**src/rtl/mask_expander_pkg.sv**
```systemverilog
// Shared constants, FSM state type and popcount helper for the mask expander.
package mask_expander_pkg;

  localparam int unsigned LANES = 32;
  localparam int unsigned CNT_W = 6;

  typedef enum logic [1:0] {IDLE, FILL, OUT} state_e;

  function automatic logic [CNT_W-1:0] popcount32(input logic [LANES-1:0] vec);
    logic [CNT_W-1:0] cnt;
    cnt = '0;
    for (int i = 0; i < int'(LANES); i++) begin
      cnt = cnt + CNT_W'(vec[i]);
    end
    return cnt;
  endfunction

endpackage

```
**src/rtl/lsb_onehot32.sv**
```systemverilog
// Combinational lowest-set-bit finder: one-hot select plus binary index (0 when vec_i is 0).
module lsb_onehot32 (
  input  logic [31:0] vec_i,
  output logic [31:0] onehot_o,
  output logic [4:0]  idx_o
);

  always_comb begin
    onehot_o = vec_i & (~vec_i + 32'd1);
    idx_o    = '0;
    // Scan high to low so the lowest set bit is the last (winning) assignment.
    for (int i = 31; i >= 0; i--) begin
      if (vec_i[i]) idx_o = 5'(i);
    end
  end

endmodule

```
**src/rtl/mask_expander.sv**
```systemverilog
// Expands a stream of compacted elements into a 32-lane vector under a lane-occupancy mask.
// Optional out_count port (popcount of out_mask) is enabled by MASK_EXPANDER_COUNT_EN.
module mask_expander #(
  parameter int unsigned DATA_WIDTH = 8,
  parameter int unsigned LANES      = 32
) (
  input  logic                          clk,
  input  logic                          reset_n,
  input  logic                          mask_valid,
  output logic                          mask_ready,
  input  logic [LANES-1:0]              mask_data,
  input  logic                          elem_valid,
  output logic                          elem_ready,
  input  logic [DATA_WIDTH-1:0]         elem_data,
  output logic                          out_valid,
  input  logic                          out_ready,
  output logic [LANES*DATA_WIDTH-1:0]   out_data,
  output logic [LANES-1:0]              out_mask
`ifdef MASK_EXPANDER_COUNT_EN
  ,
  output logic [mask_expander_pkg::CNT_W-1:0] out_count
`endif
);

  import mask_expander_pkg::*;

  state_e                      state_q, state_d;
  logic [LANES*DATA_WIDTH-1:0] buf_q, buf_d;
  logic [LANES-1:0]            mask_q, mask_d;
  logic [LANES-1:0]            rem_q, rem_d;
  logic [LANES-1:0]            lsb_onehot;
  logic [4:0]                  lsb_idx;
  logic                        mask_fire, elem_fire, last_elem;

  lsb_onehot32 u_lsb (
    .vec_i    (rem_q),
    .onehot_o (lsb_onehot),
    .idx_o    (lsb_idx)
  );

  assign mask_fire = mask_valid & mask_ready;
  assign elem_fire = elem_valid & elem_ready;
  assign last_elem = (rem_q & ~lsb_onehot) == '0;

  always_ff @(posedge clk or negedge reset_n) begin
    if (!reset_n) state_q <= IDLE;
    else          state_q <= state_d;
  end

  always_comb begin
    state_d = state_q;
    unique case (state_q)
      IDLE:    if (mask_valid) state_d = (mask_data == '0) ? OUT : FILL;
      FILL:    if (elem_valid && last_elem) state_d = OUT;
      OUT:     if (out_ready) state_d = IDLE;
      default: state_d = IDLE;
    endcase
  end

  always_comb begin
    mask_ready = (state_q == IDLE);
    elem_ready = (state_q == FILL);
    out_valid  = (state_q == OUT);
  end

  // Only lanes selected by rem are ever written, so unmasked lanes stay at the cleared zero.
  always_comb begin
    buf_d  = buf_q;
    mask_d = mask_q;
    rem_d  = rem_q;
    if (mask_fire) begin
      buf_d  = '0;
      mask_d = mask_data;
      rem_d  = mask_data;
    end else if (elem_fire) begin
      buf_d[lsb_idx*DATA_WIDTH +: DATA_WIDTH] = elem_data;
      rem_d = rem_q & ~lsb_onehot;
    end
  end

  always_ff @(posedge clk or negedge reset_n) begin
    if (!reset_n) begin
      buf_q  <= '0;
      mask_q <= '0;
      rem_q  <= '0;
    end else begin
      buf_q  <= buf_d;
      mask_q <= mask_d;
      rem_q  <= rem_d;
    end
  end

  assign out_data = buf_q;
  assign out_mask = mask_q;

`ifdef MASK_EXPANDER_COUNT_EN
  logic [CNT_W-1:0] count_q;

  always_ff @(posedge clk or negedge reset_n) begin
    if (!reset_n)       count_q <= '0;
    else if (mask_fire) count_q <= popcount32(mask_data);
  end

  assign out_count = count_q;
`endif

endmodule

```
**config.mk**
```make
export PLATFORM = ihp-sg13g2
export DESIGN_NAME = mask_expander
export DESIGN_NICKNAME = d
export VERILOG_FILES = /design/src/rtl/mask_expander_pkg.sv /design/src/rtl/lsb_onehot32.sv /design/src/rtl/mask_expander.sv
export SDC_FILE = /design/constraint.sdc
export NUM_CORES = 1
export LEC_CHECK = 0
export BUFFER_PORTS_ARGS = -buffer_cell sg13g2_buf_4
export CAP_MARGIN = 20
export CORE_ASPECT_RATIO = 0.5
export CORE_MARGIN = 20
export CORE_UTILIZATION = 40
export DETAILED_ROUTE_END_ITERATION = 8
export PLACE_DENSITY = 0.72
export SYNTH_ARGS = -nofsm -noshare
export SYNTH_HDL_FRONTEND = slang
export SYNTH_SLANG_ARGS = --single-unit
```
**constraint.sdc**
```tcl
create_clock -name clk -period 2.1 [get_ports clk]
set_input_delay 0.105 -clock clk [delete_from_list [all_inputs] [get_ports clk]]
set_output_delay 0.105 -clock clk [all_outputs]
set_load 0.02 [all_outputs]
```
==> results of run 1 <==
## power by group
part	switching, mW	internal, mW
clock network	1.92	4.01
logic	5.36	4.20
registers	0.961	10.9
total	8.24	19.2
## worst max-delay path, stage by stage (launching register included)
cell and delay (ns):
dfrbpq_2 0.21, buf_1 0.09, nor4_2 0.16, buf_1 0.14
nand4_1 0.14, buf_2 0.12, nor2b_2 0.09, nand2_2 0.10
a21oi_2 0.12, a22oi_1 0.10, a22oi_1 0.12, nand4_1 0.19
nor4_2 0.24, a21o_1 0.15
## cell usage in the layout (no fill, tap or decap), types with 5 or more instances in the layout
master / Yosys / layout
a21o_1: 7 / 6
a21oi_1: 18 / 15
a21oi_2: 5 / 8
a221oi_1: 8 / 8
a22oi_1: 16 / 16
and2_1: 69 / 66
buf_1: 67 / 251
buf_16: 0 / 59
buf_2: 46 / 53
buf_4: 26 / 351
buf_8: 17 / 25
dfrbpq_1: 322 / 312
dfrbpq_2: 0 / 10
inv_1: 61 / 61
mux2_1: 62 / 62
nand2_1: 91 / 89
nand2_2: 12 / 14
nand2b_1: 12 / 10
nand3_1: 221 / 221
nand3b_1: 6 / 6
nand4_1: 15 / 15
nor2_1: 51 / 42
nor2_2: 10 / 19
nor2b_1: 5 / 5
nor3_1: 7 / 7
nor4_1: 12 / 11
nor4_2: 11 / 12
o21ai_1: 271 / 271
or2_1: 17 / 12
or2_2: 1 / 6
## metal layers
| metal | global-route usage | routed length [µm] | vias up |
|---|---|---|---|
| Metal1 | - | - | 6556 |
| Metal2 | 0.278 | 43000 | 6629 |
| Metal3 | 0.149 | 29500 | 543 |
| Metal4 | 0.00256 | 3600 | 30 |
| Metal5 | 0.00119 | 368 | - |
## synth_stat cells
| master | number |
|---|---|
| nand2_1 | 91 |
| inv_4 | 1 |
| buf_1 | 67 |
| and2_2 | 1 |
| nor3_1 | 7 |
| buf_4 | 26 |
| nor2b_2 | 1 |
| nor2b_1 | 5 |
| nand4_1 | 15 |
| nor4_2 | 11 |
| dfrbpq_1 | 322 |
| nand2b_1 | 12 |
| and2_1 | 69 |
| a21oi_2 | 5 |
| and3_1 | 1 |
| xnor2_1 | 1 |
| o21ai_1 | 271 |
| nor2_2 | 10 |
| or4_1 | 5 |
| or2_1 | 17 |
| nand3_1 | 221 |
| buf_2 | 46 |
| or2_2 | 1 |
| a21oi_1 | 18 |
| buf_8 | 17 |
| inv_1 | 61 |
| nor3_2 | 1 |
| a22oi_1 | 16 |
| nand3b_1 | 6 |
| mux2_1 | 62 |
| or3_1 | 1 |
| nor4_1 | 12 |
| nand2_2 | 12 |
| a21o_1 | 7 |
| a221oi_1 | 8 |
| nand2b_2 | 2 |
| mux2_2 | 1 |
| nor2_1 | 51 |
## area by class of cell
type	instances	area (µm²)
Timing Repair Buffer	685	8100
Fill cell	3332	29100
Clock buffer	58	2630
Multi-Input combinational cell	941	9390
Sequential cell	322	15800
Inverter	62	343
## kinds of logic after synthesis
logic type	after synthesis	share of synthesized area
simple gates	552	0.187
buf+inv	218	0.0747
compound gates	325	0.113
flops	322	0.582
xor+xnor	1	0.000536
mux	63	0.0423
## state kept, by name, summed over array words and instances (netlist names)
register  count
out_data    256
out_mask     32
rem_q        32
state_q       2
## how the worst max path moves through the flow
stage                          to  cells past startpoint  slack [ns]
floorplan            out_data[15]                     15        0.22
global placement       state_q[1]                     12       -0.20
detailed placement     state_q[1]                     12       -0.15
CTS                    state_q[1]                     10     -0.0002
global route        out_data[246]                     12       -0.11
finish                 state_q[1]                     13        0.01
## per-stage QoR
| step | TNS (ns) | cells | area [µm²] |
|---|---|---|---|
| 2_1_floorplan | 0 | 1481 | 27100 |
| 3_3_place_gp | -1.93 | 1956 | 33000 |
| 3_5_place_dp | -0.636 | 1956 | 33000 |
| 4_1_cts | -0.000242 | 2025 | 35700 |
| 5_1_grt | -2.85 | 2068 | 36300 |
| 6_report | 0 | 2068 | 36300 |
## repair_timing
action	4_1_cts	5_1_grt
resized for setup	5	52
endpoints found under the setup margin	28	241
hold buffers	3	1
hold endpoints to repair	3	2
setup buffers	8	42
pin swaps	6	30
==> flow_summary.yaml, run 1 <==
clock_network:
  cts_made_buffers: 50
  root_buffer: "buf_16"
  clk_latency_ns: 0.28
  htreeDepth: 3
  cts_tree: "built"
  clock-sinks: 322
  clk_pin_slew_ns: 0.03
  ctsLongestPathBuffers: 3
global_routing:
  grt_antenna_before_repair: 0
  first_global_vias: 13308
  grt_use_total: 0.105
  grt_pass1_wl_um: 110000
  grt_remaining_overflow: 0
  grt_max_degree: 9
sta:
  tightest_slew_ns: 0.532
  slew_headroom: 0.788
  holdWs_ns: 0.0282
  maxSlewViolCount: 0
  fmax_mhz: 478
  setup_viol_count_final: 0
  rsz0062_at_grt: "yes"
  hold_viol_final: 0
  fin_ws_ns: 0.0101
  drv_fanout: 0
  fin_worst_skew_ns: 0.00888
  min_period_over_period: 0.995
  min_period_ns: 2.09
synth:
  netlist_area_um2: 27100
  yosysSeqAreaShare: 0.582
  syn_area_per_cell_um2: 18.3
  synth_top_area_share: 0.582
  netlist_instances: 1481
  ys_types: 38
  ys_warn_count: 1
  synth_top_cell_by_area: "dfrbpq_1"
  synthTopCellsByArea: "dfrbpq_1, o21ai_1, nand3_1"
  syn_nets: 1526
  ys_ff_latch: 322
finish:
  postLayoutCoreUtil: 0.555
  antenna_cells: 0
  drive_gt1_frac: 0.276
  area_delta_synth_final_pct: 33.8
  nets: 2107
status:
  outcome: "completed"
detailed_routing:
  routed_wl_um: 76500
  vias: 13758
  drc_errors: 0
  routedWlPerCell_um: 37.0
  drt_iter0_drc: 918
  vias_per_cell: 6.65
  postRouteAntennaNets: 0
  dr.pass1.iters: 4
floorplan:
  start_util: 0.415
  core-area_um2: 65300
  taps: 0
  die_height_um: 224
  die-width_um: 408
  row_count: 47
  pin_count: 336
  dieArea_um2: 91400
power_and_ir_drop:
  ir_drop_mv: 21.4
  finalPower_mw: 27.4
  p_per_area_nw_per_um2: 756
  p_leak_nw: 2150
worst_setup_path:
  worstRegToRegCells: 13
  r2r_end: "state_q[1]"
  worstSetupEndpointType: "flip-flop"
  crit_start: "rem_q[14]"
  path_max_fanout: 7
  cp-start-kind: "flip-flop"
  reg2reg_from: "rem_q[14]"
  cp_data_arrival_time_ns: 2.25
  crit_type: "flip-flop to flip-flop"
  timing.reg2reg.setup_slack_ns: 0.01
  critPathRequiredTime_ns: 2.26
worst_hold_path:
  hold_end: "rem_q[22]"
  hold_depth: 3
  hold_start: "mask_data[22]"
  hold_class: "input port to flip-flop"
placed_design:
  hpwl_um: 60400
  dpl_worst_slack_ns: -0.148
  port_buffers: 335
  gp_congestion: 0.530
flow_run:
  max_cap_violations: 0
Power figures use the tool's default switching activity.
==> inputs of run 2 (changes only) <==
--- a/config.mk
+++ b/config.mk
@@ -12,6 +12,8 @@
 export CORE_UTILIZATION = 40
 export DETAILED_ROUTE_END_ITERATION = 8
 export PLACE_DENSITY = 0.72
+export REMOVE_ABC_BUFFERS = 1
+export SLEW_MARGIN = 20
 export SYNTH_ARGS = -nofsm -noshare
 export SYNTH_HDL_FRONTEND = slang
 export SYNTH_SLANG_ARGS = --single-unit
==> run 2 against run 1 <==
The run now ends with setup timing unresolved. Non-clock buffer count shrank 17. Routed wire length decreased by 0.78%. Clock-buffer cell count unchanged. Global-route usage shrank 0.082 points. Worst setup slack got worse by 0.016 ns. Clock skew fell by 0.0033 ns. Combinational power down 2.9%. Cell count down 0.82%. Maximum frequency down 0.75%. Clock power about the same. Sequential share of layout area grew 0.20 points. Design area decreased by 0.52%.
==> flow_summary.yaml, run 2 (synthesis results as in run 1) <==
sta:
  rsz0062_at_grt: "yes"
  slew_headroom: 0.869
  drv_fanout: 0
  setup_viol_count_final: 4
  maxSlewViolCount: 0
  setup-tns-final_ns: -0.0116
  fin_worst_skew_ns: 0.00555
  fmax_mhz: 475
  fin_ws_ns: -0.00565
  hold_viol_final: 0
  min_period_ns: 2.11
  min_period_over_period: 1.00
  tightest_slew_ns: 0.328
finish:
  layout_common_cells: "buf_4, dfrbpq_1, o21ai_1, buf_1, nand3_1"
  area_delta_synth_final_pct: 33.1
  nets: 2090
  drive_gt1_frac: 0.271
  largest_reg_flops: 256
  antenna_cells: 0
  final_cell_area_um2: 36100
  layout.cells.most_common: "buf_4"
power_and_ir_drop:
  p_sw_mw: 8.12
  swShare: 0.300
  finalPower_mw: 27.1
  p_comb_frac: 0.343
  clockPowerShare: 0.218
  p_per_area_nw_per_um2: 751
  seqPwrFrac: 0.439
  ir_drop_mv: 11.3
  intPower_mw: 18.9
  p_leak_nw: 2150
worst_setup_path:
  worstSetupEndpointType: "flip-flop"
  reg2reg_from: "rem_q[14]"
  critPathRequiredTime_ns: 2.25
  cp_data_arrival_time_ns: 2.26
  crit_type: "flip-flop to flip-flop"
  crit_start: "rem_q[14]"
  path_max_fanout: 8
  cp-start-kind: "flip-flop"
clock_network:
  root_buffer: "buf_16"
  ctsLongestPathBuffers: 3
  cts_tree: "built"
  clk_pin_slew_ns: 0.02
  htreeDepth: 3
  clock-sinks: 322
  cts_made_buffers: 50
  clk_latency_ns: 0.27
floorplan:
  die_height_um: 224
  taps: 0
  core-area_um2: 65300
  die-width_um: 408
  start_util: 0.415
  row_count: 47
  pin_count: 336
  dieArea_um2: 91400
detailed_routing:
  drc_errors: 0
  dr.pass1.iters: 5
  metal3_length_um: 28000
  routedWlPerCell_um: 37.0
  routed_wl_um: 75900
  wl_metal4_um: 3190
  vias_per_cell: 6.63
  drt_iter0_drc: 853
  wl_metal2_um: 44500
  vias: 13603
  postRouteAntennaNets: 0
worst_hold_path:
  hold_start: "mask_data[23]"
  hold_class: "input port to flip-flop"
global_routing:
  grt_pass1_wl_um: 109000
  grt_use_total: 0.104
  grt_max_degree: 9
  first_global_vias: 13180
  grt_remaining_overflow: 0
  grt_antenna_before_repair: 0
placed_design:
  gp_congestion: 0.530
  hpwl_um: 60200
  place_area_um2: 32700
  port_buffers: 335
  dpl_worst_slack_ns: -0.0930
status:
  outcome: "complete, but fails checks"
  violations: "setup timing"
flow_run:
  max_cap_violations: 0
==> run 2: cell types whose count changed in the layout (fill, tap and decap cells not counted), sizes merged <==
| cell | previous run | this run |
|---|---|---|
| buf | 739 | 722 |
==> run 2: through the flow <==
stage	hold WS, ns	std cells	util
6_report	0.0376	2051	0.552
3_5_place_dp	0.279	1942	0.501
3_3_place_gp	0.274	1942	0.501
4_1_cts	0.00121	2009	0.543
2_1_floorplan	0.202	1325	-
5_1_grt	0.00384	2051	0.552
==> run 2: critical path, cell delays in order, from the launching register on <==
cell and delay [ns]:
dfrbpq_2 0.21, nor4_2 0.23, nand2_1 0.11, a21o_2 0.17, a22oi_1 0.13, buf_8 0.12, and2_2 0.13, nand2b_2 0.07
mux2_2 0.17, nand2_2 0.09, nor4_2 0.23, buf_8 0.16, mux2_1 0.17
==> run 2: per-layer routing <==
metal	vias to the layer above	track usage	part of all wire
Metal4	22	0.00179	0.042
Metal5	-	0.000408	0.0032
Metal3	522	0.139	0.37
Metal1	6494	-	-
Metal2	6565	0.288	0.59
==> run 2: path summary, 6_finish.rpt <==
check / end / slack (ns) / cells past startpoint
worst max-delay path: out_data[9] / -0.006 / 12
worst min-delay path: out_mask[23] / 0.04 / 3
worst max register to register: out_data[9] / -0.006 / 12
worst min register to register: out_mask[12] / 0.28 / 2
max in group asynchronous: out_data[13] / 1.29 / 5
min in group asynchronous: out_mask[30] / 0.07 / 1
==> run 2: cell type report <==
class | instances | area (µm²)
clock buffers | 58 | 2630
fillers | 3383 | 29300
inverters | 62 | 345
multi-input cells | 941 | 9380
flip-flops and latches | 322 | 15800
repair buffers | 668 | 7930
==> run 2: power by group through the flow <==
| stage | logic, mW | clock network [mW] | registers [mW] |
|---|---|---|---|
| 3_3_place_gp | 8.65 | 0 | 11.9 |
| 4_1_cts | 8.80 | 5.91 | 11.8 |
| 2_1_floorplan | 3.59 | 0 | 12.2 |
| 3_5_place_dp | 8.71 | 0 | 11.9 |
| 5_1_grt | 9.87 | 6.14 | 12.0 |
| 6_report | 9.28 | 5.91 | 11.9 |
==> run 2: timing repair <==
action	4_1_cts	5_1_grt
gates resized for setup	2	48
setup buffers	5	43
hold endpoints to repair	5	0
endpoints found under the setup margin	33	205
hold buffers	4	0
pin swaps	5	31
==> inputs of run 3 (changes only) <==
--- a/config.mk
+++ b/config.mk
@@ -9,9 +9,9 @@
 export CAP_MARGIN = 20
 export CORE_ASPECT_RATIO = 0.5
 export CORE_MARGIN = 20
-export CORE_UTILIZATION = 40
+export CORE_UTILIZATION = 45
 export DETAILED_ROUTE_END_ITERATION = 8
-export PLACE_DENSITY = 0.72
+export PLACE_DENSITY = 0.79
 export REMOVE_ABC_BUFFERS = 1
 export SLEW_MARGIN = 20
 export SYNTH_ARGS = -nofsm -noshare
==> run 3 against run 2 <==
The run still ends with setup timing unresolved. Worst setup slack worse by 0.0026 ns. Core utilization up 5.4 points. Die area down 9.6%. Combinational power is 1% lower. Clock-buffer cell count is the same. Sequential power about the same. Sequential cell count unchanged. Critical path depth unchanged. Cell count fell by 1.1%. First-iteration DRC count is 19% higher.
==> flow_summary.yaml, run 3 (synthesis results as in run 1) <==
status:
  outcome: "complete, but fails checks"
  violations: "setup timing"
detailed_routing:
  drc_errors: 0
  vias: 13713
  postRouteAntennaNets: 0
  routed_wl_um: 74900
  dr.pass1.iters: 5
  routedWlPerCell_um: 36.9
  vias_per_cell: 6.76
  drt_iter0_drc: 1019
clock_network:
  root_buffer: "buf_16"
  clk_latency_ns: 0.27
  clock-sinks: 322
  clk_pin_slew_ns: 0.03
  cts_tree: "built"
  cts_made_buffers: 50
  ctsLongestPathBuffers: 3
  htreeDepth: 3
sta:
  fin_worst_skew_ns: 0.00901
  rsz0062_at_grt: "yes"
  hold_viol_final: 0
  min_period_ns: 2.11
  slew_headroom: 0.837
  min_period_over_period: 1.00
  setup_viol_count_final: 1
  fmax_mhz: 474
  maxSlewViolCount: 0
  tightest_slew_ns: 0.410
  fin_ws_ns: -0.00828
  drv_fanout: 0
worst_setup_path:
  critPathRequiredTime_ns: 2.25
  path_max_fanout: 6
  crit_type: "flip-flop to flip-flop"
  worstSetupEndpointType: "flip-flop"
  cp-start-kind: "flip-flop"
  cp_data_arrival_time_ns: 2.26
power_and_ir_drop:
  seqPwrFrac: 0.441
  p_per_area_nw_per_um2: 753
  intPower_mw: 18.8
  p_comb_frac: 0.340
  clockPowerShare: 0.219
  swShare: 0.300
  finalPower_mw: 26.9
  p_sw_mw: 8.08
  ir_drop_mv: 33.6
  p_leak_nw: 1780
finish:
  final_cell_area_um2: 35700
  largest_reg_flops: 256
  layout_common_cells: "buf_4, dfrbpq_1, o21ai_1, buf_1, nand3_1"
  filler_cell_count: 2824
  seqCellArea_um2: 15800
  drive_gt1_frac: 0.271
  postLayoutCoreUtil: 0.606
  nets: 2067
  fin_cells: 2028
  multi_input_area_um2: 9400
  antenna_cells: 0
  area_delta_synth_final_pct: 31.9
  layout.cells.most_common: "buf_4"
placed_design:
  gp_congestion: 0.549
  placedCellCount: 1937
  port_buffers: 335
  place_area_um2: 32600
  hpwl_um: 59000
floorplan:
  pin_count: 336
  start_util: 0.460
  die-width_um: 387
  die_height_um: 214
  taps: 0
  dieArea_um2: 82600
  core-area_um2: 58900
  row_count: 45
global_routing:
  grt_use_total: 0.113
  first_global_vias: 13203
  grt_antenna_before_repair: 0
  grt_max_degree: 9
  grt_pass1_wl_um: 107000
  grt_remaining_overflow: 0
worst_hold_path:
  hold_class: "input port to flip-flop"
flow_run:
  max_cap_violations: 0
[run 3: worst paths after layout]
path                         startpoint             to  slack (ns)  cells past startpoint
min                        mask_data[3]       rem_q[3]        0.03                      3
max reg2reg                   rem_q[11]     state_q[1]      -0.008                     12
max                           rem_q[11]     state_q[1]      -0.008                     12
min in group asynchronous       reset_n  out_data[249]        0.22                      2
min reg2reg                out_mask[12]   out_mask[12]        0.28                      2
max in group asynchronous       reset_n   out_data[69]        1.27                      4
[run 3: power groups by stage]
| stage | Clock [mW] | Sequential (mW) | Combinational, mW |
|---|---|---|---|
| finish | 5.90 | 11.9 | 9.15 |
| CTS | 5.87 | 11.8 | 8.77 |
| floorplan | 0 | 12.2 | 3.59 |
| global route | 6.09 | 12.0 | 9.71 |
| detailed placement | 0 | 11.9 | 8.65 |
| global placement | 0 | 11.9 | 8.48 |
[run 3: final cells by class]
cell class / instances / area share
multi-input combinational: 941 / 0.263
timing repair buffer: 645 / 0.212
sequential: 322 / 0.442
inverter: 62 / 0.00960
clock buffer: 58 / 0.0736
[run 3: layer usage]
metal   wire, µm  share of wire  GRT usage
Metal4      4710          0.063    0.00481
Metal5       398         0.0053    0.00115
Metal2     42700           0.57      0.315
Metal3     27100           0.36      0.149
[run 3: critical path: stages (launching register included)]
cell and delay (ns):
dfrbpq_1 0.23, buf_1 0.17, nand2b_1 0.11, a21oi_1 0.08
nor4_2 0.17, nand3b_1 0.19, a221oi_1 0.16, buf_2 0.13
nand2_1 0.08, a22oi_1 0.16, nand4_1 0.18, nor4_2 0.17
a21o_1 0.15
[run 3: repair_timing]
action / in CTS / in global routing
hold buffers: 2 / 0
endpoints found under the setup margin: 35 / 247
resized for setup: 4 / 44
gates cloned: 0 / 0
pin swaps: 5 / 22
setup buffers: 6 / 25
hold endpoints to repair: 3 / 0
[run 3: through the flow]
stage | setup WS, ns | hold slack (ns) | TNS, ns
global route | -0.0598 | 0.00371 | -0.565
detailed placement | -0.112 | 0.279 | -1.17
CTS | 0.0119 | 0.00422 | 0
global placement | -0.0816 | 0.274 | -0.647
floorplan | -3.54 | 0.202 | -877.56
finish | -0.00828 | 0.0306 | -0.00828
